This design was run with modified .lib files in place of the original ASAP7 PDK's. Gate delays, capacitances and power were changed (see the excerpt below), so these are not the results of the original ASAP7. The PDK's .lef, .gds and wire RC files are unchanged.

--- config.mk ---
export PLATFORM = asap7
export DESIGN_NAME = sram_arbiter_ctrl
export DESIGN_NICKNAME = d
export VERILOG_FILES = /design/src/rtl/sram_arbiter_ctrl.sv
export SDC_FILE = /design/constraint.sdc
export NUM_CORES = 1
export LEC_CHECK = 0
export BC_NLDM_LIB_FILES = /design/modified/asap7sc7p5t_AO_RVT_FF_nldm_211120.lib /design/modified/asap7sc7p5t_INVBUF_RVT_FF_nldm_220122.lib /design/modified/asap7sc7p5t_OA_RVT_FF_nldm_211120.lib /design/modified/asap7sc7p5t_SIMPLE_RVT_FF_nldm_211120.lib /design/modified/asap7sc7p5t_SEQ_RVT_FF_nldm_220123.lib
export BUFFER_PORTS_ARGS = -buffer_cell BUFx2_ASAP7_75t_R
export CAP_MARGIN = 10
export CORE_ASPECT_RATIO = 0.75
export CORE_UTILIZATION = 45
export CORNER = BC
export DETAILED_ROUTE_END_ITERATION = 12
export PLACE_DENSITY = 0.73
export SETUP_SLACK_MARGIN = 5.0
export SLEW_MARGIN = 30
export SYNTH_ARGS = -nofsm -noshare
export SYNTH_HDL_FRONTEND = slang
export SYNTH_HIERARCHICAL = 1
export SYNTH_MINIMUM_KEEP_SIZE = 0
export SYNTH_SLANG_ARGS = --single-unit
--- constraint.sdc ---
# times in ps, capacitances in fF
create_clock -name clk -period 345 [get_ports clk]
set_input_delay 69 -clock clk [delete_from_list [all_inputs] [get_ports clk]]
set_output_delay 69 -clock clk [all_outputs]
set_load 5 [all_outputs]
--- src/rtl/sram_arbiter_ctrl.sv ---
// Two-requester (fetch/memory), two-chip (base/ext) asynchronous SRAM controller.
// One channel FSM per chip; memory stage has priority on a shared chip.

module sram_arbiter_chan #(
  parameter int unsigned DATA_W  = 32,
  parameter int unsigned PADDR_W = 20,
  parameter int unsigned RD_WAIT = 1,
  parameter int unsigned WR_WAIT = 1
) (
  input  logic                 clk,
  input  logic                 rst_n,
  input  logic                 mem_req,
  input  logic                 if_req,
  input  logic                 mem_we,
  input  logic [DATA_W/8-1:0]  mem_be,
  input  logic [PADDR_W-1:0]   mem_paddr,
  input  logic [DATA_W-1:0]    mem_wdata,
  input  logic [PADDR_W-1:0]   if_paddr,
  output logic                 ce_n,
  output logic                 oe_n,
  output logic                 we_n,
  output logic [DATA_W/8-1:0]  be_n,
  output logic                 data_t,
  output logic [PADDR_W-1:0]   paddr,
  output logic [DATA_W-1:0]    wdata,
  output logic                 own_mem,
  output logic                 fin_c,
  output logic                 rd_fin_c
);
  localparam int unsigned BE_W  = DATA_W / 8;
  localparam int unsigned CNT_W = 8;

  localparam logic [2:0] S_IDLE = 3'd0;
  localparam logic [2:0] S_RD   = 3'd1;
  localparam logic [2:0] S_WR   = 3'd2;
  localparam logic [2:0] S_REC  = 3'd3;
  localparam logic [2:0] S_DONE = 3'd4;

  logic [2:0]       state, state_nxt;
  logic [CNT_W-1:0] cnt, cnt_nxt;
  logic [BE_W-1:0]  be_q, be_nxt;
  logic             grant_mem, grant_if;

  // Grant, wait-state counting and completion flags
  always_comb begin
    state_nxt = state;
    cnt_nxt   = cnt;
    grant_mem = 1'b0;
    grant_if  = 1'b0;
    fin_c     = 1'b0;
    rd_fin_c  = 1'b0;
    case (state)
      S_IDLE: begin
        if (mem_req) begin
          grant_mem = 1'b1;
          state_nxt = mem_we ? S_WR : S_RD;
          cnt_nxt   = '0;
        end else if (if_req) begin
          grant_if  = 1'b1;
          state_nxt = S_RD;
          cnt_nxt   = '0;
        end
      end
      S_RD: begin
        if (cnt == CNT_W'(RD_WAIT)) begin
          state_nxt = S_DONE;
          fin_c     = 1'b1;
          rd_fin_c  = 1'b1;
        end else begin
          cnt_nxt = cnt + CNT_W'(1);
        end
      end
      S_WR: begin
        if (cnt == CNT_W'(WR_WAIT)) state_nxt = S_REC;
        else cnt_nxt = cnt + CNT_W'(1);
      end
      S_REC: begin
        state_nxt = S_DONE;
        fin_c     = 1'b1;
      end
      S_DONE:  state_nxt = S_IDLE;
      default: state_nxt = S_IDLE;
    endcase
    be_nxt = grant_mem ? mem_be : be_q;
  end

  always_ff @(posedge clk or negedge rst_n) begin
    if (!rst_n) begin
      state <= S_IDLE;
      cnt   <= '0;
    end else begin
      state <= state_nxt;
      cnt   <= cnt_nxt;
    end
  end

  // Transaction capture and registered SRAM pins, decoded from the next state
  always_ff @(posedge clk or negedge rst_n) begin
    if (!rst_n) begin
      be_q    <= '0;
      own_mem <= 1'b0;
      paddr   <= '0;
      wdata   <= '0;
      ce_n    <= 1'b1;
      oe_n    <= 1'b1;
      we_n    <= 1'b1;
      be_n    <= '1;
      data_t  <= 1'b0;
    end else begin
      if (grant_mem) begin
        be_q    <= mem_be;
        own_mem <= 1'b1;
        paddr   <= mem_paddr;
        wdata   <= mem_wdata;
      end else if (grant_if) begin
        be_q    <= '0;
        own_mem <= 1'b0;
        paddr   <= if_paddr;
      end
      ce_n   <= !((state_nxt == S_RD) || (state_nxt == S_WR) || (state_nxt == S_REC));
      oe_n   <= (state_nxt != S_RD);
      we_n   <= !((state_nxt == S_WR) && (|be_nxt));
      data_t <= (state_nxt == S_WR) || (state_nxt == S_REC);
      case (state_nxt)
        S_RD:         be_n <= '0;
        S_WR, S_REC:  be_n <= ~be_nxt;
        default:      be_n <= '1;
      endcase
    end
  end
endmodule

module sram_arbiter_ctrl #(
  parameter int unsigned DATA_W  = 32,
  parameter int unsigned PADDR_W = 20,
  parameter int unsigned SEL_BIT = 22,
  parameter int unsigned RD_WAIT = 1,
  parameter int unsigned WR_WAIT = 1
) (
  input  logic                 clk,
  input  logic                 rst_n,
  input  logic                 if_req,
  input  logic [31:0]          if_addr,
  output logic                 if_rdy,
  output logic [DATA_W-1:0]    if_rdata,
  input  logic                 mem_req,
  input  logic                 mem_we,
  input  logic [DATA_W/8-1:0]  mem_be,
  input  logic [31:0]          mem_addr,
  input  logic [DATA_W-1:0]    mem_wdata,
  output logic                 mem_rdy,
  output logic [DATA_W-1:0]    mem_rdata,
  input  logic [DATA_W-1:0]    base_rdata,
  output logic [DATA_W-1:0]    base_wdata,
  output logic                 base_data_t,
  output logic [PADDR_W-1:0]   base_paddr,
  output logic                 base_ce_n,
  output logic                 base_oe_n,
  output logic                 base_we_n,
  output logic [DATA_W/8-1:0]  base_be_n,
  input  logic [DATA_W-1:0]    ext_rdata,
  output logic [DATA_W-1:0]    ext_wdata,
  output logic                 ext_data_t,
  output logic [PADDR_W-1:0]   ext_paddr,
  output logic                 ext_ce_n,
  output logic                 ext_oe_n,
  output logic                 ext_we_n,
  output logic [DATA_W/8-1:0]  ext_be_n
);
  logic [PADDR_W-1:0] if_paddr, mem_paddr;
  logic               if_ext, mem_ext;
  logic               b_own_mem, b_fin_c, b_rd_fin_c;
  logic               e_own_mem, e_fin_c, e_rd_fin_c;
  logic               unused_addr_bits;

  assign if_paddr         = if_addr[PADDR_W+1:2];
  assign mem_paddr        = mem_addr[PADDR_W+1:2];
  assign if_ext           = if_addr[SEL_BIT];
  assign mem_ext          = mem_addr[SEL_BIT];
  assign unused_addr_bits = ^{if_addr, mem_addr};

  sram_arbiter_chan #(
    .DATA_W(DATA_W), .PADDR_W(PADDR_W), .RD_WAIT(RD_WAIT), .WR_WAIT(WR_WAIT)
  ) u_base (
    .clk(clk), .rst_n(rst_n),
    .mem_req(mem_req & ~mem_ext), .if_req(if_req & ~if_ext),
    .mem_we(mem_we), .mem_be(mem_be), .mem_paddr(mem_paddr), .mem_wdata(mem_wdata),
    .if_paddr(if_paddr),
    .ce_n(base_ce_n), .oe_n(base_oe_n), .we_n(base_we_n), .be_n(base_be_n),
    .data_t(base_data_t), .paddr(base_paddr), .wdata(base_wdata),
    .own_mem(b_own_mem), .fin_c(b_fin_c), .rd_fin_c(b_rd_fin_c)
  );

  sram_arbiter_chan #(
    .DATA_W(DATA_W), .PADDR_W(PADDR_W), .RD_WAIT(RD_WAIT), .WR_WAIT(WR_WAIT)
  ) u_ext (
    .clk(clk), .rst_n(rst_n),
    .mem_req(mem_req & mem_ext), .if_req(if_req & if_ext),
    .mem_we(mem_we), .mem_be(mem_be), .mem_paddr(mem_paddr), .mem_wdata(mem_wdata),
    .if_paddr(if_paddr),
    .ce_n(ext_ce_n), .oe_n(ext_oe_n), .we_n(ext_we_n), .be_n(ext_be_n),
    .data_t(ext_data_t), .paddr(ext_paddr), .wdata(ext_wdata),
    .own_mem(e_own_mem), .fin_c(e_fin_c), .rd_fin_c(e_rd_fin_c)
  );

  // A requester is active on at most one chip, so the two channels never collide here
  always_ff @(posedge clk or negedge rst_n) begin
    if (!rst_n) begin
      if_rdy    <= 1'b0;
      mem_rdy   <= 1'b0;
      if_rdata  <= '0;
      mem_rdata <= '0;
    end else begin
      if_rdy  <= (b_fin_c & ~b_own_mem) | (e_fin_c & ~e_own_mem);
      mem_rdy <= (b_fin_c & b_own_mem) | (e_fin_c & e_own_mem);
      if (b_rd_fin_c && !b_own_mem)      if_rdata <= base_rdata;
      else if (e_rd_fin_c && !e_own_mem) if_rdata <= ext_rdata;
      if (b_rd_fin_c && b_own_mem)       mem_rdata <= base_rdata;
      else if (e_rd_fin_c && e_own_mem)  mem_rdata <= ext_rdata;
    end
  end
endmodule
--- asap7_excerpts/config.mk ---
# Some lines of asap7/config.mk
# The design's config.mk overrides what is set with ?=.
export DONT_USE_CELLS          = *x1p*_ASAP7* *xp*_ASAP7*
export DONT_USE_CELLS          += SDF* ICG*
export MIN_ROUTING_LAYER       ?= M2
export MIN_CLK_ROUTING_LAYER   ?= M4
export MAX_ROUTING_LAYER       ?= M7
--- asap7_excerpts/tech.lef ---
# Some lines of asap7/lef/asap7_tech_1x_201209.lef
LAYER M2
  TYPE ROUTING ;
  DIRECTION HORIZONTAL ;
  WIDTH 0.018 ;
  PITCH 0.045 0.036 ;
END M2
LAYER M3
  TYPE ROUTING ;
  DIRECTION VERTICAL ;
  PITCH 0.036 ;
  WIDTH 0.018 ;
END M3
LAYER M4
  TYPE ROUTING ;
  DIRECTION HORIZONTAL ;
  PITCH 0.048 ;
  WIDTH 0.024 ;
END M4
LAYER M5
  TYPE ROUTING ;
  DIRECTION VERTICAL ;
  PITCH 0.048 ;
  WIDTH 0.024 ;
END M5
LAYER M6
  TYPE ROUTING ;
  DIRECTION HORIZONTAL ;
  PITCH 0.064 ;
  WIDTH 0.032 ;
END M6
LAYER M7
  TYPE ROUTING ;
  DIRECTION VERTICAL ;
  PITCH 0.064 ;
  WIDTH 0.032 ;
  TYPE ROUTING ;
  DIRECTION VERTICAL ;
END M7
# Some lines of asap7/lef/asap7sc7p5t_28_R_1x_220121a.lef
SITE asap7sc7p5t
  CLASS CORE ;
  SIZE 0.054 BY 0.270 ;
END asap7sc7p5t
--- asap7_excerpts/setRC.tcl ---
# Some lines of asap7/setRC.tcl
# kohm/um and fF/um, for estimates until the routed wires are extracted.
set_layer_rc -layer M2 -resistance 4.62311E-02 -capacitance 1.84542E-01
set_layer_rc -layer M3 -resistance 3.63251E-02 -capacitance 1.53955E-01
set_layer_rc -layer M4 -resistance 2.03083E-02 -capacitance 1.89434E-01
set_layer_rc -layer M5 -resistance 1.93005E-02 -capacitance 1.71593E-01
set_layer_rc -layer M6 -resistance 1.18619E-02 -capacitance 1.76146E-01
set_layer_rc -layer M7 -resistance 1.25311E-02 -capacitance 1.47030E-01
set_wire_rc -signal -resistance 3.23151E-02 -capacitance 1.73323E-01
set_wire_rc -clock -resistance 5.13971E-02 -capacitance 1.44549E-01
--- asap7_excerpts/modified/cells.lib ---
/* modified .lib: these are not the original PDK's values */
/* Excerpt of the modified library that the flow read. It holds, for a selection of cell families,
   the type with the most total area after synthesis of the first run. Some cells of the worst setup
   path after synthesis of the first run are included. Delay tables are given for some arcs of that
   path, cut to the rows and columns near its slews and loads. The other tables are samples, cut to
   their first index points. All files have the units and conditions of the first. Other cells,
   attributes and tables are omitted. */
/* /design/modified/asap7sc7p5t_AO_RVT_FF_nldm_211120.lib (modified) */
library (asap7sc7p5t_AO_RVT_FF_nldm_211120) {
  delay_model : table_lookup;
  capacitive_load_unit (1,ff);
  leakage_power_unit : "1pW";
  time_unit : "1ps";
  voltage_unit : "1V";
  nom_voltage : 0.77;
  lu_table_template (delay_template_7x7_x1) {
    variable_1 : input_net_transition;
    variable_2 : total_output_net_capacitance;
  }
  power_lut_template (power_template_7x7_x1) {
    variable_1 : input_transition_time;
    variable_2 : total_output_net_capacitance;
  }
  cell (AO21x1_ASAP7_75t_R) {
    area : 0.08748;
    leakage_power () {
      value : 118.922;
    }
    pin (Y) {
      direction : output;
      function : "(A1 * A2) + (B)";
      max_capacitance : 46.08;
      timing () {
        related_pin : "A2";
        timing_sense : positive_unate;
        timing_type : combinational;
        cell_rise (delay_template_7x7_x1) {
          index_1 ("5, 10, 20");
          index_2 ("0.72, 1.44");
          values ( \
            "12.8861, 15.2473", \
            "14.3239, 16.6819", \
            "16.581, 18.9967" \
          );
        }
      }
      internal_power () {
        related_pin : "B";
        when : "(!A1 * !A2)";
        rise_power (power_template_7x7_x1) {
          index_1 ("5, 10, 20");
          index_2 ("0.72, 1.44");
          values ( \
            "0.109615, 0.114772", \
            "0.104352, 0.108596", \
            "0.10127, 0.105117" \
          );
        }
      }
    }
    pin (A1) {
      direction : input;
      capacitance : 0.837011;
      rise_capacitance : 0.837011;
      fall_capacitance : 0.825656;
    }
    pin (A2) {
      direction : input;
      capacitance : 0.856134;
      rise_capacitance : 0.856134;
      fall_capacitance : 0.855901;
    }
    pin (B) {
      direction : input;
      capacitance : 0.856525;
      rise_capacitance : 0.846204;
      fall_capacitance : 0.856525;
    }
  }
}
/* /design/modified/asap7sc7p5t_INVBUF_RVT_FF_nldm_220122.lib (modified) */
library (asap7sc7p5t_INVBUF_RVT_FF_nldm_211120) {
  lu_table_template (delay_template_7x7_x1) {
    variable_1 : input_net_transition;
    variable_2 : total_output_net_capacitance;
  }
  power_lut_template (power_template_7x7_x1) {
    variable_1 : input_transition_time;
    variable_2 : total_output_net_capacitance;
  }
  cell (BUFx2_ASAP7_75t_R) {
    area : 0.0729;
    leakage_power () {
      value : 101.765;
    }
    pin (Y) {
      direction : output;
      function : "A";
      max_capacitance : 92.16;
      timing () {
        related_pin : "A";
        timing_sense : positive_unate;
        timing_type : combinational;
        cell_rise (delay_template_7x7_x1) {
          index_1 ("20, 40");
          index_2 ("5.76, 11.52");
          values ( \
            "38.5292, 51.2515", \
            "44.7567, 57.6004" \
          );
        }
      }
    }
    pin (A) {
      direction : input;
      capacitance : 0.709762;
      rise_capacitance : 0.709762;
      fall_capacitance : 0.709348;
    }
  }
  cell (BUFx6f_ASAP7_75t_R) {
    area : 0.1458;
    pin (Y) {
      direction : output;
      function : "A";
      max_capacitance : 184.32;
      timing () {
        related_pin : "A";
        timing_sense : positive_unate;
        timing_type : combinational;
        cell_rise (delay_template_7x7_x1) {
          index_1 ("40, 80");
          index_2 ("2.88, 5.76, 11.52, 23.04");
          values ( \
            "30.7723, 33.6548, 38.5713, 47.4664", \
            "38.1594, 41.2129, 46.2936, 55.2026" \
          );
        }
      }
    }
    pin (A) {
      direction : input;
      capacitance : 1.63979;
      rise_capacitance : 1.63979;
      fall_capacitance : 1.63543;
    }
  }
  cell (INVx1_ASAP7_75t_R) {
    area : 0.04374;
    leakage_power () {
      value : 42.7272;
    }
    pin (Y) {
      direction : output;
      function : "!A";
      max_capacitance : 46.08;
      timing () {
        related_pin : "A";
        timing_sense : negative_unate;
        timing_type : combinational;
        cell_rise (delay_template_7x7_x1) {
          index_1 ("5, 10");
          index_2 ("0.72, 1.44, 2.88");
          values ( \
            "5.66287, 7.81609, 12.0325", \
            "7.27438, 9.64965, 13.847" \
          );
        }
      }
      internal_power () {
        related_pin : "A";
        rise_power (power_template_7x7_x1) {
          index_1 ("5, 10, 20");
          index_2 ("0.72, 1.44");
          values ( \
            "0.0983518, 0.101293", \
            "0.0946959, 0.0964662", \
            "0.0959729, 0.0966647" \
          );
        }
      }
    }
    pin (A) {
      direction : input;
      capacitance : 0.779436;
      rise_capacitance : 0.779393;
      fall_capacitance : 0.779436;
    }
  }
}
/* /design/modified/asap7sc7p5t_OA_RVT_FF_nldm_211120.lib (modified) */
library (asap7sc7p5t_OA_RVT_FF_nldm_211120) {
  lu_table_template (delay_template_7x7_x1) {
    variable_1 : input_net_transition;
    variable_2 : total_output_net_capacitance;
  }
  cell (OA31x2_ASAP7_75t_R) {
    area : 0.2187;
    leakage_power () {
      value : 186.437;
    }
    pin (Y) {
      direction : output;
      function : "(A1 * B1) + (A2 * B1) + (A3 * B1)";
      max_capacitance : 92.16;
      timing () {
        related_pin : "A1";
        timing_sense : positive_unate;
        timing_type : combinational;
        cell_rise (delay_template_7x7_x1) {
          index_1 ("5, 10");
          index_2 ("1.44, 2.88, 5.76");
          values ( \
            "32.6292, 36.9549, 44.1936", \
            "34.682, 39.0233, 46.2497" \
          );
        }
      }
    }
    pin (A1) {
      direction : input;
      capacitance : 1.43598;
      rise_capacitance : 1.40933;
      fall_capacitance : 1.43598;
    }
    pin (A2) {
      direction : input;
      capacitance : 1.44231;
      rise_capacitance : 1.41892;
      fall_capacitance : 1.44231;
    }
    pin (A3) {
      direction : input;
      capacitance : 1.70327;
      rise_capacitance : 1.70327;
      fall_capacitance : 1.70094;
    }
    pin (B1) {
      direction : input;
      capacitance : 0.817561;
      rise_capacitance : 0.817561;
      fall_capacitance : 0.806501;
    }
  }
}
/* /design/modified/asap7sc7p5t_SIMPLE_RVT_FF_nldm_211120.lib (modified) */
library (asap7sc7p5t_SIMPLE_RVT_FF_nldm_250407) {
  lu_table_template (delay_template_7x7) {
    variable_1 : input_net_transition;
    variable_2 : total_output_net_capacitance;
  }
  cell (AND2x2_ASAP7_75t_R) {
    area : 0.08748;
    cell_leakage_power : 106.926;
    leakage_power () {
      value : 106.926;
    }
    pin (Y) {
      direction : output;
      function : "(A * B)";
      max_capacitance : 92.16;
    }
    pin (A) {
      direction : input;
      capacitance : 0.62208;
      rise_capacitance : 0.62208;
      fall_capacitance : 0.60966;
    }
    pin (B) {
      direction : input;
      capacitance : 0.634712;
      rise_capacitance : 0.633753;
      fall_capacitance : 0.634712;
    }
  }
  cell (AND3x1_ASAP7_75t_R) {
    area : 0.08748;
    pin (Y) {
      direction : output;
      function : "(A * B * C)";
      max_capacitance : 46.08;
      timing () {
        related_pin : "A";
        timing_sense : positive_unate;
        timing_type : combinational;
        cell_rise (delay_template_7x7) {
          index_1 ("10, 20, 40");
          index_2 ("0.72, 1.44");
          values ( \
            "20.7752, 23.885", \
            "23.8159, 26.942", \
            "27.9118, 31.0692" \
          );
        }
      }
    }
    pin (A) {
      direction : input;
      capacitance : 0.718654;
      rise_capacitance : 0.717664;
      fall_capacitance : 0.718654;
    }
    pin (B) {
      direction : input;
      capacitance : 0.673692;
      rise_capacitance : 0.673692;
      fall_capacitance : 0.661404;
    }
    pin (C) {
      direction : input;
      capacitance : 0.709959;
      rise_capacitance : 0.709959;
      fall_capacitance : 0.696826;
    }
  }
  cell (AND4x1_ASAP7_75t_R) {
    area : 0.10206;
    pin (Y) {
      direction : output;
      function : "(A * B * C * D)";
      max_capacitance : 46.08;
      timing () {
        related_pin : "D";
        timing_sense : positive_unate;
        timing_type : combinational;
        cell_rise (delay_template_7x7) {
          index_1 ("10, 20, 40, 80, 160");
          index_2 ("0.72, 1.44, 2.88, 5.76, 11.52");
          values ( \
            "26.5651, 30.0264, 35.8296, 45.9076, 64.5492", \
            "27.8132, 31.274, 37.0728, 47.1553, 65.7935", \
            "29.5366, 33.083, 38.9773, 49.1609, 67.8671", \
            "32.0992, 35.7181, 41.7096, 52.0036, 70.8678", \
            "35.9045, 39.7283, 45.9601, 56.4782, 75.4975" \
          );
        }
      }
    }
    pin (A) {
      direction : input;
      capacitance : 0.723349;
      rise_capacitance : 0.722027;
      fall_capacitance : 0.723349;
    }
    pin (B) {
      direction : input;
      capacitance : 0.675245;
      rise_capacitance : 0.675245;
      fall_capacitance : 0.663648;
    }
    pin (C) {
      direction : input;
      capacitance : 0.673322;
      rise_capacitance : 0.673322;
      fall_capacitance : 0.660695;
    }
    pin (D) {
      direction : input;
      capacitance : 0.693062;
      rise_capacitance : 0.693062;
      fall_capacitance : 0.679633;
    }
  }
  cell (AND5x1_ASAP7_75t_R) {
    area : 0.11664;
    pin (Y) {
      direction : output;
      function : "(A * B * C * D * E)";
      max_capacitance : 368.64;
      timing () {
        related_pin : "E";
        timing_sense : positive_unate;
        timing_type : combinational;
        cell_rise (delay_template_7x7) {
          index_1 ("10, 20");
          index_2 ("5.76, 11.52");
          values ( \
            "52.6766, 71.7706", \
            "53.8912, 72.9841" \
          );
        }
      }
    }
    pin (A) {
      direction : input;
      capacitance : 0.622359;
      rise_capacitance : 0.620305;
      fall_capacitance : 0.622359;
    }
    pin (B) {
      direction : input;
      capacitance : 0.573143;
      rise_capacitance : 0.573143;
      fall_capacitance : 0.561999;
    }
    pin (C) {
      direction : input;
      capacitance : 0.571589;
      rise_capacitance : 0.571589;
      fall_capacitance : 0.559451;
    }
    pin (D) {
      direction : input;
      capacitance : 0.571234;
      rise_capacitance : 0.571234;
      fall_capacitance : 0.558432;
    }
    pin (E) {
      direction : input;
      capacitance : 0.616446;
      rise_capacitance : 0.616446;
      fall_capacitance : 0.602687;
    }
  }
  cell (NAND2x1_ASAP7_75t_R) {
    area : 0.08748;
    cell_leakage_power : 85.4367;
    leakage_power () {
      value : 85.4367;
    }
    pin (Y) {
      direction : output;
      function : "(!A) + (!B)";
      max_capacitance : 46.08;
      timing () {
        related_pin : "A";
        timing_sense : negative_unate;
        timing_type : combinational;
        cell_rise (delay_template_7x7) {
          index_1 ("5, 10, 20");
          index_2 ("0.72, 1.44");
          values ( \
            "9.38348, 11.8062", \
            "11.3667, 13.8039", \
            "14.8761, 17.776" \
          );
        }
      }
    }
    pin (A) {
      direction : input;
      capacitance : 1.20846;
      rise_capacitance : 1.20846;
      fall_capacitance : 1.17075;
    }
    pin (B) {
      direction : input;
      capacitance : 1.21022;
      rise_capacitance : 1.20841;
      fall_capacitance : 1.21022;
    }
  }
  cell (NOR2x1_ASAP7_75t_R) {
    area : 0.08748;
    cell_leakage_power : 90.3696;
    leakage_power () {
      value : 90.3696;
    }
    pin (Y) {
      direction : output;
      function : "(!A * !B)";
      max_capacitance : 46.08;
      timing () {
        related_pin : "A";
        timing_sense : negative_unate;
        timing_type : combinational;
        cell_rise (delay_template_7x7) {
          index_1 ("5, 10");
          index_2 ("0.72, 1.44, 2.88");
          values ( \
            "8.44325, 10.794, 15.3917", \
            "9.95984, 12.3856, 17.0063" \
          );
        }
      }
    }
    pin (A) {
      direction : input;
      capacitance : 1.11123;
      rise_capacitance : 1.07381;
      fall_capacitance : 1.11123;
    }
    pin (B) {
      direction : input;
      capacitance : 1.12627;
      rise_capacitance : 1.12627;
      fall_capacitance : 1.12427;
    }
  }
  cell (OR2x2_ASAP7_75t_R) {
    area : 0.08748;
    cell_leakage_power : 114.275;
    leakage_power () {
      value : 114.275;
    }
    pin (Y) {
      direction : output;
      function : "(A) + (B)";
      max_capacitance : 92.16;
      timing () {
        related_pin : "A";
        timing_sense : positive_unate;
        timing_type : combinational;
        cell_rise (delay_template_7x7) {
          index_1 ("5, 10");
          index_2 ("1.44, 2.88");
          values ( \
            "19.4258, 22.629", \
            "21.5484, 24.7433" \
          );
        }
      }
    }
    pin (A) {
      direction : input;
      capacitance : 0.597084;
      rise_capacitance : 0.583971;
      fall_capacitance : 0.597084;
    }
    pin (B) {
      direction : input;
      capacitance : 0.594924;
      rise_capacitance : 0.594924;
      fall_capacitance : 0.59433;
    }
  }
  cell (TIEHIx1_ASAP7_75t_R) {
    area : 0.04374;
    cell_leakage_power : 1.29727;
    leakage_power () {
      value : 1.29727;
    }
    pin (H) {
      direction : output;
      function : "1";
    }
  }
}
/* /design/modified/asap7sc7p5t_SEQ_RVT_FF_nldm_220123.lib (modified) */
library (asap7sc7p5t_SEQ_RVT_FF_nldm_220123) {
  lu_table_template (delay_template_7x7) {
    variable_1 : input_net_transition;
    variable_2 : total_output_net_capacitance;
  }
  power_lut_template (passive_power_template_7x1) {
    variable_1 : input_transition_time;
  }
  cell (DFFASRHQNx1_ASAP7_75t_R) {
    area : 0.37908;
    leakage_power () {
      value : 219.272;
    }
    pin (QN) {
      direction : output;
      function : "IQN";
      max_capacitance : 46.08;
      timing () {
        related_pin : "CLK";
        timing_sense : non_unate;
        timing_type : rising_edge;
        cell_rise (delay_template_7x7) {
          index_1 ("5, 10, 20");
          index_2 ("1.44, 2.88, 5.76, 11.52");
          values ( \
            "41.6901, 47.6946, 57.6629, 74.6198", \
            "43.261, 49.2684, 59.2347, 76.2297", \
            "46.0505, 52.0573, 62.0267, 79.0153" \
          );
        }
      }
    }
    pin (CLK) {
      direction : input;
      capacitance : 0.744665;
      rise_capacitance : 0.744665;
      fall_capacitance : 0.744378;
      internal_power () {
        when : "(!D * !RESETN * !SETN * !QN)";
        rise_power (passive_power_template_7x1) {
          index_1 ("5, 10");
          values ( \
            "0.2676, 0.263728" \
          );
        }
      }
    }
    pin (D) {
      direction : input;
      capacitance : 0.922675;
      rise_capacitance : 0.922675;
      fall_capacitance : 0.918356;
    }
    pin (RESETN) {
      direction : input;
      capacitance : 1.18831;
      rise_capacitance : 1.18831;
      fall_capacitance : 1.18445;
    }
    pin (SETN) {
      direction : input;
      capacitance : 1.7234;
      rise_capacitance : 1.71992;
      fall_capacitance : 1.7234;
    }
    ff (IQN,IQNN) {
      clear : "!SETN";
      clocked_on : "CLK";
      next_state : "!D";
      preset : "!RESETN";
    }
  }
}
Results with the modified .lib:
# Word level (Yosys, flattened, before mapping)
# Cells that the tools add are included.
word_totals:
  elab_cells: 153
  reg_bits: 218
  out_inout_bits: 186
  input_bits: 169
classes:
  bitwise_logic: 16
  mux: 55
  add_sub_neg: 2
  eq_ne: 20
  reduce_logical: 34
ops:
  columns: ["cell", "n"]
  rows:
  - ["$mux 32", 4]
  - ["$mux 20", 4]
  - ["$mux 8", 6]
  - ["$pmux 8 s2", 2]
  - ["$eq 3x2->1 const B", 8]
  - ["$mux 3", 8]
  - ["$mux 4", 6]
  - ["$pmux 3 s4", 2]
  - ["$mux 1", 18]
  - ["$add 8x1->8 const B", 2]
  - ["$eq 8x1->1 const B", 2]
  - ["$pmux 4 s2", 2]
  - ["$eq 3x1->1 const B", 4]
  - ["$ne 3x1->1 const B", 4]
  - ["$reduce_bool 2->1", 6]
  - ["$and 1x1->1", 8]
  - ["$not 4->4", 2]
  - ["$reduce_or 2->1", 4]
  - ["$reduce_or 4->1", 2]
  - ["$logic_and 1x1->1", 6]
  - ["$logic_not 1->1", 6]
  - ["$logic_not 3->1", 2]
  - ["$logic_or 1x1->1", 6]
  - ["$reduce_and 3->1", 2]
  - ["other kinds (5)", 11]

# Longest topological paths before layout
# Gate-level depths: netlist of the first run.
logic_depth:
  word_depth: 9
  ltp_mapped: 8
  mapped_depth_nobuf: 7

# Modules after synthesis
# The synthesis of the first run kept the hierarchy.
by_module_without_submodules:
  columns: ["mod", "seq_area_each_um2", "area_per_inst_um2", "cells_each", "n_inst"]
  rows:
  - ["sram_arbiter_chan", 28.431, 52.473, 365, 2]
  - ["sram_arbiter_ctrl", 25.019, 62.446, 448, 1]

# Worst setup path after synthesis of the first run
# Ideal clock, no wire load.
synth_timing:
  path_type: "register to register"
  from: "register u_base.cnt[1]"
  to: "register mem_rdata[17]"
  arrival_ps: 330.9
  required_time_ps: 329.6
  period_less_slack_ps: 346.3
  stages_incl_launch_ff: 9
  n_path_buf: 2
  path_slack_ps: -1.3
  path_cell_list: "DFFASRHQNx1 AND4x1 AND5x1 AND4x1 BUFx6f BUFx2 AND3x1 AO21x1 AO21x1"
synth_between:
  elab_chain_len: 5
synth_lines:
  columns: ["item", "line", "rtl"]
  rows:
  - ["start: declaration", "40", "logic [CNT_W-1:0] cnt, cnt_nxt;"]
  - ["start signal: assignment", "93", "cnt <= cnt_nxt;"]
  - ["$eq 8x1->1 *", "65", "if (cnt == CNT_W'(RD_WAIT)) begin"]
  - ["$mux 1 *", "65", null]
  - ["$mux 1 *", "52", "case (state)"]
  - ["named net b_rd_fin_c", "172", "logic b_own_mem, b_fin_c, b_rd_fin_c;"]
  - ["$logic_and 1x1->1 *", "218", "if (b_rd_fin_c && b_own_mem) mem_rdata <= base_rdata;"]
  - ["$mux 32 or $reduce_bool 2->1 (tied branches)", null, null]
  - ["end signal: assignment", "218", null]
  - ["end signal: assignment", "219", "else if (e_rd_fin_c && e_own_mem) mem_rdata <= ext_rdata;"]
  - ["end: declaration", "152", "output logic [DATA_W-1:0] mem_rdata,"]
# The timed path passes the listed nets; every way through them passes the cells marked *.
# A chain may end at the register's enable or synchronous reset.

# Worst setup path in the final report of the first run
layout_timing:
  from: "register u_ext.cnt[6]"
  to: "register mem_rdata[12]"
layout_between:
  elab_chain_len: 5
layout_lines:
  columns: ["item", "line", "rtl"]
  rows:
  - ["start: declaration", "40", null]
  - ["start signal: assignment", "93", null]
  - ["$eq 8x1->1", "65", null]
  - ["$mux 1", "65", null]
  - ["$mux 1", "52", null]
  - ["named net e_rd_fin_c", "173", "logic e_own_mem, e_fin_c, e_rd_fin_c;"]
  - ["$logic_and 1x1->1", "219", null]
  - ["$reduce_bool 2->1 (no line)", null, null]
# The timed path passes the listed nets, and every way through them passes these cells.

# Use of the excerpt's cells after synthesis of the first run
synth_cells_by_type:
  columns: ["cell", "n", "area_um2"]
  rows:
  - ["DFFASRHQNx1", 216, 81.881]
  - ["AO21x1", 168, 14.697]
  - ["INVx1", 216, 9.448]
  - ["OA31x2", 32, 6.998]
  - ["AND2x2", 74, 6.474]
  - ["AND3x1", 74, 6.474]
  - ["OR2x2", 51, 4.461]
  - ["NOR2x1", 39, 3.412]
  - ["BUFx2", 41, 2.989]
  - ["NAND2x1", 18, 1.575]
  - ["AND4x1", 8, 0.816]
  - ["BUFx6f", 5, 0.729]
  - ["AND5x1", 2, 0.233]
  - ["TIEHIx1", 3, 0.131]
  - ["types not in the excerpt (26)", 231, 27.075]
  - ["total", 1178, 167.393]

# Worst setup path after synthesis of the first run, arc by arc
# Ideal clock, no wire load.
synth_launch:
  path_type: "register to register"
  launch_clk_at_ps: 0.0
synth_path_arcs:
  columns: ["cell", "arc", "edges", "input_transition_ps", "load_cap_fF", "arc_delay_ps", "out_arrival_ps"]
  rows:
  - ["DFFASRHQNx1", "CLK -> QN", "rise -> rise", 0.0, 4.44, 51.5, 51.5]
  - ["AND4x1", "D -> Y", "rise -> rise", 37.4, 0.62, 28.8, 80.3]
  - ["AND5x1", "E -> Y", "rise -> rise", 12.1, 6.30, 54.7, 135.0]
  - ["AND4x1", "D -> Y", "rise -> rise", 53.3, 7.89, 57.0, 192.1]
  - ["BUFx6f", "A -> Y", "rise -> rise", 62.6, 8.23, 40.1, 232.1]
  - ["BUFx2", "A -> Y", "rise -> rise", 21.5, 7.18, 42.1, 274.3]
  - ["AND3x1", "A -> Y", "rise -> rise", 39.9, 0.85, 28.4, 302.7]
  - ["AO21x1", "B -> Y", "rise -> rise", 12.6, 0.86, 13.3, 316.0]
  - ["AO21x1", "A2 -> Y", "rise -> rise", 9.8, 0.92, 14.9, 330.9]
synth_path_end:
  arrival_ps: 330.9
  required_time_ps: 329.6
  path_slack_ps: -1.3

Results with the modified .lib:
==> results of run 1 <==
worst min-delay path by stage:
| stage | endpoint | slack, ps | cells past startpoint |
|---|---|---|---|
| 6_report | u_ext/be_q[3]$_DFFE_PN0P_ | 5 | 4 |
| 5_1_grt | u_base/paddr[15]$_DFFE_PN0P_ | 0.6 | 3 |
| 4_1_cts | if_rdata[23]$_DFFE_PN0P_ | 0.1 | 3 |
| 3_5_place_dp | u_ext/be_q[1]$_DFFE_PN0P_ | 48 | 1 |
| 3_3_place_gp | u_ext/be_q[2]$_DFFE_PN0P_ | 48 | 1 |
| 2_1_floorplan | u_base/be_n[0]$_DFF_PN1_ | 42 | 0 |
cells in the mapped netlist (all sizes together):
cell type / n
AND2: 77
AND3: 76
AND4: 10
AND5: 2
AO21: 180
AO22: 15
AO221: 35
AO31: 1
AOI21: 3
AOI211: 2
AOI22: 1
BUF: 77
DFFASRHQN: 216
INV: 221
NAND2: 19
NAND3: 2
NOR2: 39
OA21: 51
OA211: 42
OA31: 32
OAI21: 10
OAI22: 2
OR2: 51
OR3: 7
OR4: 2
OR5: 2
TIEHI: 3
sequential cells by signal (all words and copies together), names as in the netlist, 8 cells and up:
name          flops
if_rdata         32
mem_rdata        32
u_base/cnt        8
u_base/paddr     20
u_base/wdata     32
u_ext/cnt         8
u_ext/paddr      20
u_ext/wdata      32
cells by family (layout without fill, tap and decap cells):
logic type | Yosys count | count (layout) | synth area share (%)
DFF | 216 | 216 | 48.9
other | 3 | 216 | 0.0784
buffers and inverters | 298 | 727 | 9.90
AOI/OAI and AO/OA | 374 | 374 | 25.5
and+or+nand+nor | 287 | 288 | 15.6
area by class of cell:
type                       instances  area share, %
sequential                       216           37.8
clock inverter                     5          0.425
inverter                         221           4.52
multi-input combinational        662           31.9
clock buffer                      16           1.87
tap                              122           1.64
timing repair buffer             485           17.5
tie                              216           4.37
per-stage QoR:
step                      hold WS (ps)  total power, mW  setup slack [ps]
after global placement            47.9             4.50              10.2
after CTS                        0.119             5.27              6.42
after detailed placement          48.4             4.52              7.55
final                             4.87             5.27              11.2
after global routing             0.638             5.44              7.80
after floorplan                   42.4             3.81              9.86
timing repair:
action / CTS / global route
hold buffers: 89 / 11
gates resized for setup: 1 / 3
cloned: 0 / 1
setup endpoints to repair: 11 / 27
hold endpoints to repair: 153 / 14
worst max-delay path, cell delays in order, from the launching register on:
cell and delay [ps]:
DFFASRHQNx1 56, AND4x1 31, AND5x1 41, AND4x1 57
AO22x2 50, BUFx6f 44, NOR2x1 15, AO21x1 21
metal layers:
metal,vias up,wire [um]
M1,4958,-
M2,7273,1460
M3,1202,1970
M4,212,703
M5,0,211
M6,0,0
M7,-,0
power breakdown:
group | internal, mW | leakage, nW | total (mW) | switching (mW)
Sequential | 1.20 | 28.3 | 1.42 | 0.221
Combinational | 1.06 | 96.1 | 3.11 | 2.05
Clock | 0.286 | 5.26 | 0.737 | 0.451
==> reports/summary.txt, run 1 <==
Outcome -> complete, no violations
Maximum vdd drop -> 8.69 mV
Die ar. -> 454 sq um
CTS Root Cell -> BUFx8
Pre-Repair DR Iteration Count -> 7
Syn avg cell area -> 0.142 sq um
Most frequent cells in the layout -> BUFx2 (431), DFFASRHQNx1 (216), TIEHIx1 (216), INVx1 (215), AO21x1 (168)
Power per cell area -> 24400 nW/um^2
Synth unique cells -> 40
Synth Warn # -> 34
Clock Skew -> 10.2 ps
Row count -> 61
RSZ-0062 raised after global routing -> false
IO Port Bufs -> 332
Final Util -> 59.2%
Flops & latches, synth -> 216
Pleak -> 130 nW
Slew Limit Fails -> 0
End of the worst register-to-register path -> mem_rdata[12]$_DFFE_PN0P_
Setup TNS -> 0 ps
Routing usage on M4 -> 5.56%
Critical path arrival -> 439 ps
Initial DRC count -> 421
H-Tree Depth -> 1
Sequential standard cell area -> 81.9 sq um
Worst rel slew slack -> 49.6%
HP Class -> in -> reg
Number of global-route vias before repair -> 12402
M2 Resource Use GR -> 25.5%
M3 GRT Util -> 20.9%
Worst-path clk slew -> 29 ps
Synth Cell Area -> 167 sq um
Post-CTS setup buffer count -> 0
Post-synth top area share -> 48.9%
Global route hottest layer -> M2
Global-route wire length before repair -> 6480 um
Post-detailed-route count of antenna-violating nets -> 0
Final wirelength -> 4340 um
Worst r2r path cells -> 7
DR DRC count -> 0
Startpoint types -> flip-flop
GPL Wtd Cong -> 0.563
Multi-input gate area -> 68.9 sq um
Slew @ Worst Pin -> 161 ps
Hold path start -> mem_be[3]
Cells after Synth -> 1178
Top Ports -> 355
Cell Area, Placed -> 204 sq um
Max Freq -> 3.00 GHz
Worst Setup SP -> u_ext/cnt[6]$_DFFE_PN0P_
Routed wire per std cell -> 2.23 um
Commonest non-fill, non-tap cell in the layout -> BUFx2
Grt total ovfl -> 0
Overall die width -> 24.3 um
Worst Setup EP -> mem_rdata[12]$_DFFE_PN0P_
Synth top area cells -> DFFASRHQNx1 (49%), AO21x1 (8.8%), INVx1 (5.6%)
Finished Layout Cells -> 1943
Final hold vios -> 0
Fin nets -> 1984
CTS buffer count -> 13
FF-to-FF Start -> u_ext/cnt[6]$_DFFE_PN0P_
Min Tclk post-route -> 334 ps
Skew-Pair Late Insertion Delay -> 115 ps
Starting density of the core -> 45.8%
Post-synthesis sequential area ratio -> 48.9%
Filler instances -> 1850
GR Util All Layers -> 11.1%
Endpoints failing setup -> 0
Max-cap viol count -> 0
R2R setup slack -> 11 ps
Placed cells -> 1821
CP Class -> reg -> reg
CTS Buffer Depth -> 3
Num Clock Sinks -> 216
Core region area -> 366 sq um
Post-route cell area -> 216 sq um
Critical Path RT -> 450 ps
Area leader, netlist -> DFFASRHQNx1
Maximum fanout along the worst path -> 16
Crit share post-route -> 96.8%
Via count -> 13645
Die height -> 18.7 um
Post-DP HPWL -> 3180 um
Share of cells above drive strength 1 -> 43.3%
Layout area overhead -> 29.2%
CTS tree -> built
ANT cells -> 0
Crit. End Element -> flip-flop
Via-per-instance ratio -> 7.02
Largest net degree at the start of global routing -> 53
No activity file was read; power rests on OpenSTA's default activity.
==> run 2, diff against run 1 <==
--- a/config.mk
+++ b/config.mk
@@ -5,14 +5,15 @@
 export SDC_FILE = /design/constraint.sdc
 export NUM_CORES = 1
 export LEC_CHECK = 0
+export ABC_AREA = 1
 export BC_NLDM_LIB_FILES = /design/modified/asap7sc7p5t_AO_RVT_FF_nldm_211120.lib /design/modified/asap7sc7p5t_INVBUF_RVT_FF_nldm_220122.lib /design/modified/asap7sc7p5t_OA_RVT_FF_nldm_211120.lib /design/modified/asap7sc7p5t_SIMPLE_RVT_FF_nldm_211120.lib /design/modified/asap7sc7p5t_SEQ_RVT_FF_nldm_220123.lib
 export BUFFER_PORTS_ARGS = -buffer_cell BUFx2_ASAP7_75t_R
 export CAP_MARGIN = 10
 export CORE_ASPECT_RATIO = 0.75
-export CORE_UTILIZATION = 45
+export CORE_UTILIZATION = 50
 export CORNER = BC
 export DETAILED_ROUTE_END_ITERATION = 12
-export PLACE_DENSITY = 0.73
+export PLACE_DENSITY = 0.79
 export SETUP_SLACK_MARGIN = 5.0
 export SLEW_MARGIN = 30
 export SYNTH_ARGS = -nofsm -noshare
Results with the modified .lib:
==> reports/summary.txt, run 2 <==
Outcome -> complete, no violations
GPL Wtd Cong -> 0.583 (+3.7%)
Synth Warn # -> 34 (unchanged)
DR DRC count -> 0 (unchanged)
Syn avg cell area -> 0.136 sq um (-4.6%)
Critical path arrival -> 442 ps (+3 ps)
Switching power total -> 2.89 mW (+6.0%)
Clock power share -> 13.2% (-0.8 points)
Global-route wire length before repair -> 6860 um (+5.8%)
Primary FF master, synth -> DFFASRHQNx1
Endpoints failing setup -> 0 (unchanged)
Post-DP HPWL -> 3160 um (-0.71%)
RSZ-0062 raised after global routing -> true
Via-per-instance ratio -> 6.81 (-3.1%)
Count leader, synth -> INVx1
Synth cell count leaders -> INVx1 (293), AO21x1 (228), DFFASRHQNx1 (216)
Die ar. -> 437 sq um (-3.8%)
CTS tree -> built
Worst-path clk slew -> 29 ps (about the same)
Switching share of power -> 52.9% (+1.2 points)
Post-route cell area -> 229 sq um (+5.8%)
IO Port Bufs -> 332 (unchanged)
HP Class -> in -> reg
R2R setup slack -> 8 ps (-3 ps)
Post-synthesis sequential area ratio -> 45.9% (-3.0 points)
Overall die width -> 23.8 um (-1.9%)
M3 WL post-DR -> 2120 um (+7.5%)
CTS Root Cell -> BUFx8
Crit. End Element -> flip-flop
Pleak -> 141 nW (+9.0%)
Startpoint types -> flip-flop
Maximum fanout along the worst path -> 20 (+4)
Async S/R FF share, synth -> 100% (unchanged)
GR Util All Layers -> 11.9% (+0.81 points)
Share of cells above drive strength 1 -> 32.8% (-11 points)
CP Class -> reg -> reg
Gate power share -> 58.7% (-0.3 points)
Final worst slack -> 8.39 ps (-2.76 ps)
ANT cells -> 0 (unchanged)
Final wirelength -> 4460 um (+2.7%)
Finished Layout Cells -> 2129 (+9.6%)
Routed wire per std cell -> 2.09 um (-6.3%)
Via count -> 14494 (+6.2%)
Fin nets -> 2172 (+9.5%)
Post-CTS setup buffer count -> 0 (unchanged)
Final Util -> 64.9% (+5.7 points)
Skew-Pair Late Insertion Delay -> 113 ps (-2 ps)
Synth top area cells -> DFFASRHQNx1 (46%), AO21x1 (11%), INVx1 (7.2%)
Slew Limit Fails -> 0 (unchanged)
Top Ports -> 355 (unchanged)
Min Tclk post-route -> 337 ps (+2.76 ps)
Maximum vdd drop -> 12.4 mV (+42%)
WL M2 -> 1500 um (+3.0%)
Area leader, netlist -> DFFASRHQNx1
Pre-Repair DR Iteration Count -> 5 (-2)
Critical Path RT -> 450 ps (about the same)
CTS buffer count -> 13 (unchanged)
Core region area -> 353 sq um (-3.6%)
Most frequent cells in the layout -> BUFx2 (496), INVx1 (293), AO21x1 (228), DFFASRHQNx1 (216), TIEHIx1 (216)
Cells after Synth -> 1315 (+12%)
Initial DRC count -> 348 (-17%)
Crit share post-route -> 97.6% (+0.80 points)
Synth unique cells -> 32 (-20%)
Max-cap viol count -> 0 (unchanged)
Global route hottest layer -> M2
Final hold vios -> 0 (unchanged)
Max Freq -> 2.97 GHz (-0.82%)
Placed cells -> 1942 (+6.6%)
Slew @ Worst Pin -> 221 ps (+59.8 ps)
Cell Area, Placed -> 212 sq um (+4.0%)
Die height -> 18.3 um (-1.9%)
Starting density of the core -> 50.6% (+4.8 points)
Post-detailed-route count of antenna-violating nets -> 0 (unchanged)
Synth Cell Area -> 178 sq um (+6.5%)
Grt total ovfl -> 0 (unchanged)
Number of global-route vias before repair -> 13425 (+8.2%)
Commonest non-fill, non-tap cell in the layout -> BUFx2
CTS Buffer Depth -> 3 (unchanged)
M2 Resource Use GR -> 28.0% (+2.5 points)
H-Tree Depth -> 1 (unchanged)
Row count -> 60 (-1.6%)
Post-synth top area share -> 45.9% (-3.0 points)
M3 GRT Util -> 23.8% (+2.9 points)
Routing usage on M4 -> 3.62% (-1.9 points)
M4 wire length -> 622 um (-12%)
Seq pwr share -> 28.1% (+1.1 points)
P_int -> 2.57 mW (+0.90%)
Power per cell area -> 23800 nW/um^2 (-2.1%)
Layout area overhead -> 28.4%
Dpl ws -> 16.6 ps (+9.05 ps)
Hold Worst Slack -> 8.95 ps (+4.08 ps)
Flops & latches, synth -> 216 (unchanged)
Worst rel slew slack -> 30.9% (-19 points)
Clock Skew -> 10.6 ps (+0.421 ps)
Largest net degree at the start of global routing -> 54 (+1.9%)
Num Clock Sinks -> 216 (unchanged)
-- run 2: cell count changes in the layout (fill, tap and decap cells not counted), sizes merged, moves of 47 or more --
cell   delta
INV      +84
AO21     +68
AOI21    +70
OA21     -47
NAND2    +96
OR2      -47
BUF      +59
AND2     -67
-- run 2: area by class of cell --
| type | count | area, sq um |
|---|---|---|
| repair buffers | 546 | 42.3 |
| multi-input cells | 708 | 73.8 |
| fillers | 1658 | 124 |
| tie cells | 216 | 9.45 |
| clock buffers | 14 | 3.83 |
| inverters | 302 | 13.4 |
| well taps | 120 | 3.50 |
| flip-flops and latches | 216 | 81.9 |
| clock inverters | 7 | 0.787 |
-- run 2: layer usage --
metal  vias up  share of wire (%)
M7           -                  0
M6           0                  0
M5           0                4.8
M4         243                 14
M3        1228                 47
M2        7715                 34
M1        5308                  -
-- run 2: cell families after synthesis --
| kind of cell | share of synthesized area [%] |
|---|---|
| AO/OA/AOI/OAI | 23.0 |
| buffers and inverters | 12.7 |
| AND/OR/NAND/NOR | 18.2 |
| other | 0.0736 |
| flip-flops | 45.9 |
-- run 2: worst paths after layout --
| kind | startpoint | to | cells after the start |
|---|---|---|---|
| setup / recovery | u_base/cnt[0]$_DFFE_PN0P_ | if_rdata[22]$_DFFE_PN0P_ | 10 |
| hold / removal | mem_be[0] | u_ext/be_q[0]$_DFFE_PN0P_ | 3 |
| setup reg to reg | u_base/cnt[0]$_DFFE_PN0P_ | if_rdata[22]$_DFFE_PN0P_ | 10 |
| hold reg to reg | u_ext/be_q[3]$_DFFE_PN0P_ | u_ext/be_q[3]$_DFFE_PN0P_ | 2 |
| max in group asynchronous | rst_n | u_ext/wdata[7]$_DFFE_PN0P_ | 4 |
| min in group asynchronous | rst_n | u_ext/wdata[27]$_DFFE_PN0P_ | 3 |
-- run 2: worst max-delay path, cell delays in order (launching register included) --
cell,delay [ps]
DFFASRHQNx1,50
INVx1,21
NAND2x1,21
NOR2x1,12
AND2x2,22
AND3x1,39
INVx2,13
NOR2x2,34
BUFx6f,54
NOR3x1,25
AO21x2,23
-- run 2: repair_timing --
action / 4_1_cts / 5_1_grt
hold buffers: 164 / 1
endpoints found under the setup margin: 0 / 40
gates resized for setup: 0 / 3
hold endpoints to repair: 218 / 5
-- run 2: stage by stage --
step	total power [mW]	TNS (ps)
6_report	5.46	0
5_1_grt	5.62	-7.00
4_1_cts	5.44	0
3_5_place_dp	4.64	0
3_3_place_gp	4.61	0
2_1_floorplan	4.01	0
-- run 2: power groups by stage --
stage	combinational (mW)	sequential, mW	clock [mW]
global placement	3.07	1.54	0
floorplan	2.48	1.53	0
finish	3.20	1.53	0.723
global route	3.32	1.55	0.750
CTS	3.19	1.53	0.725
detailed placement	3.09	1.55	0
==> run 3, diff against run 2 <==
--- a/config.mk
+++ b/config.mk
@@ -9,12 +9,16 @@
 export BC_NLDM_LIB_FILES = /design/modified/asap7sc7p5t_AO_RVT_FF_nldm_211120.lib /design/modified/asap7sc7p5t_INVBUF_RVT_FF_nldm_220122.lib /design/modified/asap7sc7p5t_OA_RVT_FF_nldm_211120.lib /design/modified/asap7sc7p5t_SIMPLE_RVT_FF_nldm_211120.lib /design/modified/asap7sc7p5t_SEQ_RVT_FF_nldm_220123.lib
 export BUFFER_PORTS_ARGS = -buffer_cell BUFx2_ASAP7_75t_R
 export CAP_MARGIN = 10
+export CELL_PAD_IN_SITES_DETAIL_PLACEMENT = 0
+export CELL_PAD_IN_SITES_GLOBAL_PLACEMENT = 1
 export CORE_ASPECT_RATIO = 0.75
-export CORE_UTILIZATION = 50
+export CORE_MARGIN = 3
+export CORE_UTILIZATION = 39
 export CORNER = BC
 export DETAILED_ROUTE_END_ITERATION = 12
-export PLACE_DENSITY = 0.79
+export PLACE_DENSITY_LB_ADDON = 0.1
 export SETUP_SLACK_MARGIN = 5.0
+export SKIP_LAST_GASP = 1
 export SLEW_MARGIN = 30
 export SYNTH_ARGS = -nofsm -noshare
 export SYNTH_HDL_FRONTEND = slang
Results with the modified .lib:
==> reports/summary.txt, run 3 (synthesis results as in run 2) <==
Via count -> 14242 (-1.7%)
RSZ-0062 raised after global routing -> true
Max Freq -> 3.02 GHz (+1.6%)
CTS tree -> built
Largest net degree at the start of global routing -> 61 (+13%)
Slew @ Worst Pin -> 224 ps (+2.69 ps)
Final hold vios -> 0 (unchanged)
Critical path arrival -> 426 ps (-16 ps)
Pre-Repair DR Iteration Count -> 6 (+1)
CTS Buffer Depth -> 3 (unchanged)
H-Tree Depth -> 1 (unchanged)
CTS buffer count -> 13 (unchanged)
Via-per-instance ratio -> 6.61 (-2.9%)
Filler instances -> 2575 (+55%)
Multi-input gate area -> 73.6 sq um (-0.20%)
Cell Area, Placed -> 213 sq um (+0.25%)
Post-DP HPWL -> 4130 um (+31%)
P_int -> 2.58 mW (+0.42%)
Post-route cell area -> 230 sq um (+0.54%)
Cell mode on critical path -> NAND2x1
Die ar. -> 752 sq um (+72%)
Number of global-route vias before repair -> 12850 (-4.3%)
Core region area -> 445 sq um (+26%)
Crit-path cells -> NAND2x1, NOR2x1, AND2x2, AND3x1, NAND2x2, INVx3, BUFx12f, NAND2x1, AO21x1, BUFx2
Initial DRC count -> 304 (-13%)
Grt total ovfl -> 0 (unchanged)
Overall die width -> 30.7 um (+29%)
CP max stage delay -> 56 ps (about the same)
Worst-path clk slew -> 30 ps (about the same)
Most frequent cells in the layout -> BUFx2 (505), INVx1 (293), AO21x1 (228), DFFASRHQNx1 (216), TIEHIx1 (216)
Endpoints failing setup -> 0 (unchanged)
FF-to-FF Start -> u_base/cnt[2]$_DFFE_PN0P_
Crit share post-route -> 96.0% (-1.5 points)
Num Clock Sinks -> 216 (unchanged)
Max-cap viol count -> 0 (unchanged)
Global-route wire length before repair -> 7860 um (+15%)
Routed wire per std cell -> 2.50 um (+19%)
Outcome -> complete, no violations
GPL Wtd Cong -> 0.568 (-2.6%)
Gate power share -> 58.9% (+0.2 points)
Slowest CP cell -> DFFASRHQNx1
Maximum vdd drop -> 7.60 mV (-39%)
Clock Skew -> 10.8 ps (+0.175 ps)
Seq pwr share -> 27.9% (-0.2 points)
Startpoint types -> flip-flop
ANT cells -> 0 (unchanged)
Clock power share -> 13.2% (about the same)
Top Ports -> 355 (unchanged)
Pleak -> 143 nW (+0.90%)
R2R setup slack -> 14 ps (+5 ps)
CTS Root Cell -> BUFx8
Starting density of the core -> 40.0% (-11 points)
Sequential standard cell area -> 81.9 sq um (unchanged)
Post-detailed-route count of antenna-violating nets -> 0 (unchanged)
Crit. End Element -> flip-flop
DR DRC count -> 0 (unchanged)
End of the worst register-to-register path -> mem_rdata[28]$_DFFE_PN0P_
Switching power total -> 2.90 mW (+0.37%)
Power per cell area -> 23800 nW/um^2 (-0.14%)
Critical Path RT -> 440 ps (-10 ps)
HP Class -> in -> async
Layout area overhead -> 29.1%
Final wirelength -> 5380 um (+21%)
Setup TNS -> 0 ps (unchanged)
Maximum fanout along the worst path -> 17 (-15%)
Worst rel slew slack -> 30.0% (-0.84 points)
Min Tclk post-route -> 331 ps (-5.34 ps)
Skew-Pair Late Insertion Delay -> 113 ps (about the same)
Switching share of power -> 52.9% (about the same)
IO Port Bufs -> 332 (unchanged)
Worst r2r path cells -> 10 (unchanged)
Die height -> 24.5 um (+34%)
GR Util All Layers -> 8.30% (-3.6 points)
Share of cells above drive strength 1 -> 33.1% (+0.37 points)
Commonest non-fill, non-tap cell in the layout -> BUFx2
CP Class -> reg -> reg
PnR Total Power -> 5.48 mW (+0.39%)
Row count -> 67 (+12%)
Fin nets -> 2183 (+0.51%)
Slew Limit Fails -> 0 (unchanged)
## run 3: cell types whose count changed in the layout (fill, tap and decap cells not counted)
cell	change
BUFx2	+9
BUFx4	+1
BUFx12f	+2
INVx4	+1
BUFx10	+1
NAND2x2	-1
INVx2	-1
BUFx6f	-4
INVx5	+1
BUFx3	+4
INVx3	-1
CKINVDCx10	-1
## run 3: layout make-up
| type | instances | area share [%] |
|---|---|---|
| multi-input combinational | 707 | 32.0 |
| timing repair buffer | 558 | 18.9 |
| tap | 134 | 1.70 |
| clock buffer | 15 | 1.71 |
| tie | 216 | 4.11 |
| sequential | 216 | 35.6 |
| clock inverter | 6 | 0.215 |
| inverter | 302 | 5.80 |
## run 3: power groups by stage
stage | sequential [mW] | clock (mW) | combinational (mW)
global route | 1.56 | 0.763 | 3.39
floorplan | 1.53 | 0 | 2.48
CTS | 1.53 | 0.740 | 3.27
global placement | 1.55 | 0 | 3.15
detailed placement | 1.55 | 0 | 3.15
finish | 1.53 | 0.723 | 3.23
## run 3: repair_timing
item	CTS	global route
hold endpoints to repair	223	0
endpoints found under the setup margin	0	13
gates resized for setup	0	4
hold buffers	173	0
setup buffers	0	1
## run 3: per-stage QoR
stage	utilization (%)	setup WS, ps	hold WS, ps	cells
final	51.7	13.7	3.00	2154
after global routing	51.7	0.484	2.62	2154
after CTS	51.5	14.2	3.42	2152
after detailed placement	47.7	25.5	52.3	1958
after global placement	47.7	27.6	52.1	1958
after floorplan	-	35.6	42.4	1528
## run 3: how the worst max path moves through the flow
stage | startpoint | to | slack (ps)
floorplan | u_base/cnt[0]$_DFFE_PN0P_ | if_rdata[10]$_DFFE_PN0P_ | 36
global placement | u_base/cnt[0]$_DFFE_PN0P_ | if_rdata[26]$_DFFE_PN0P_ | 28
detailed placement | u_base/cnt[0]$_DFFE_PN0P_ | if_rdata[26]$_DFFE_PN0P_ | 26
CTS | u_base/cnt[2]$_DFFE_PN0P_ | mem_rdata[28]$_DFFE_PN0P_ | 14
global route | u_base/cnt[2]$_DFFE_PN0P_ | mem_rdata[28]$_DFFE_PN0P_ | 0.5
finish | u_base/cnt[2]$_DFFE_PN0P_ | mem_rdata[28]$_DFFE_PN0P_ | 14
## run 3: routing by layer
metal	vias up	track usage (%)	wire (um)
M6	0	0	0
M3	839	15.7	2410
M1	5328	-	-
M2	7778	18.5	2050
M7	-	0	0
M4	289	3.00	507
M5	8	3.53	411
## run 3: critical path: cells and delay by family, from the launching register on
family	cells	cell delay (ps)
compound gates	1	16
flops	1	56
simple gates	6	137
buf+inv	3	96
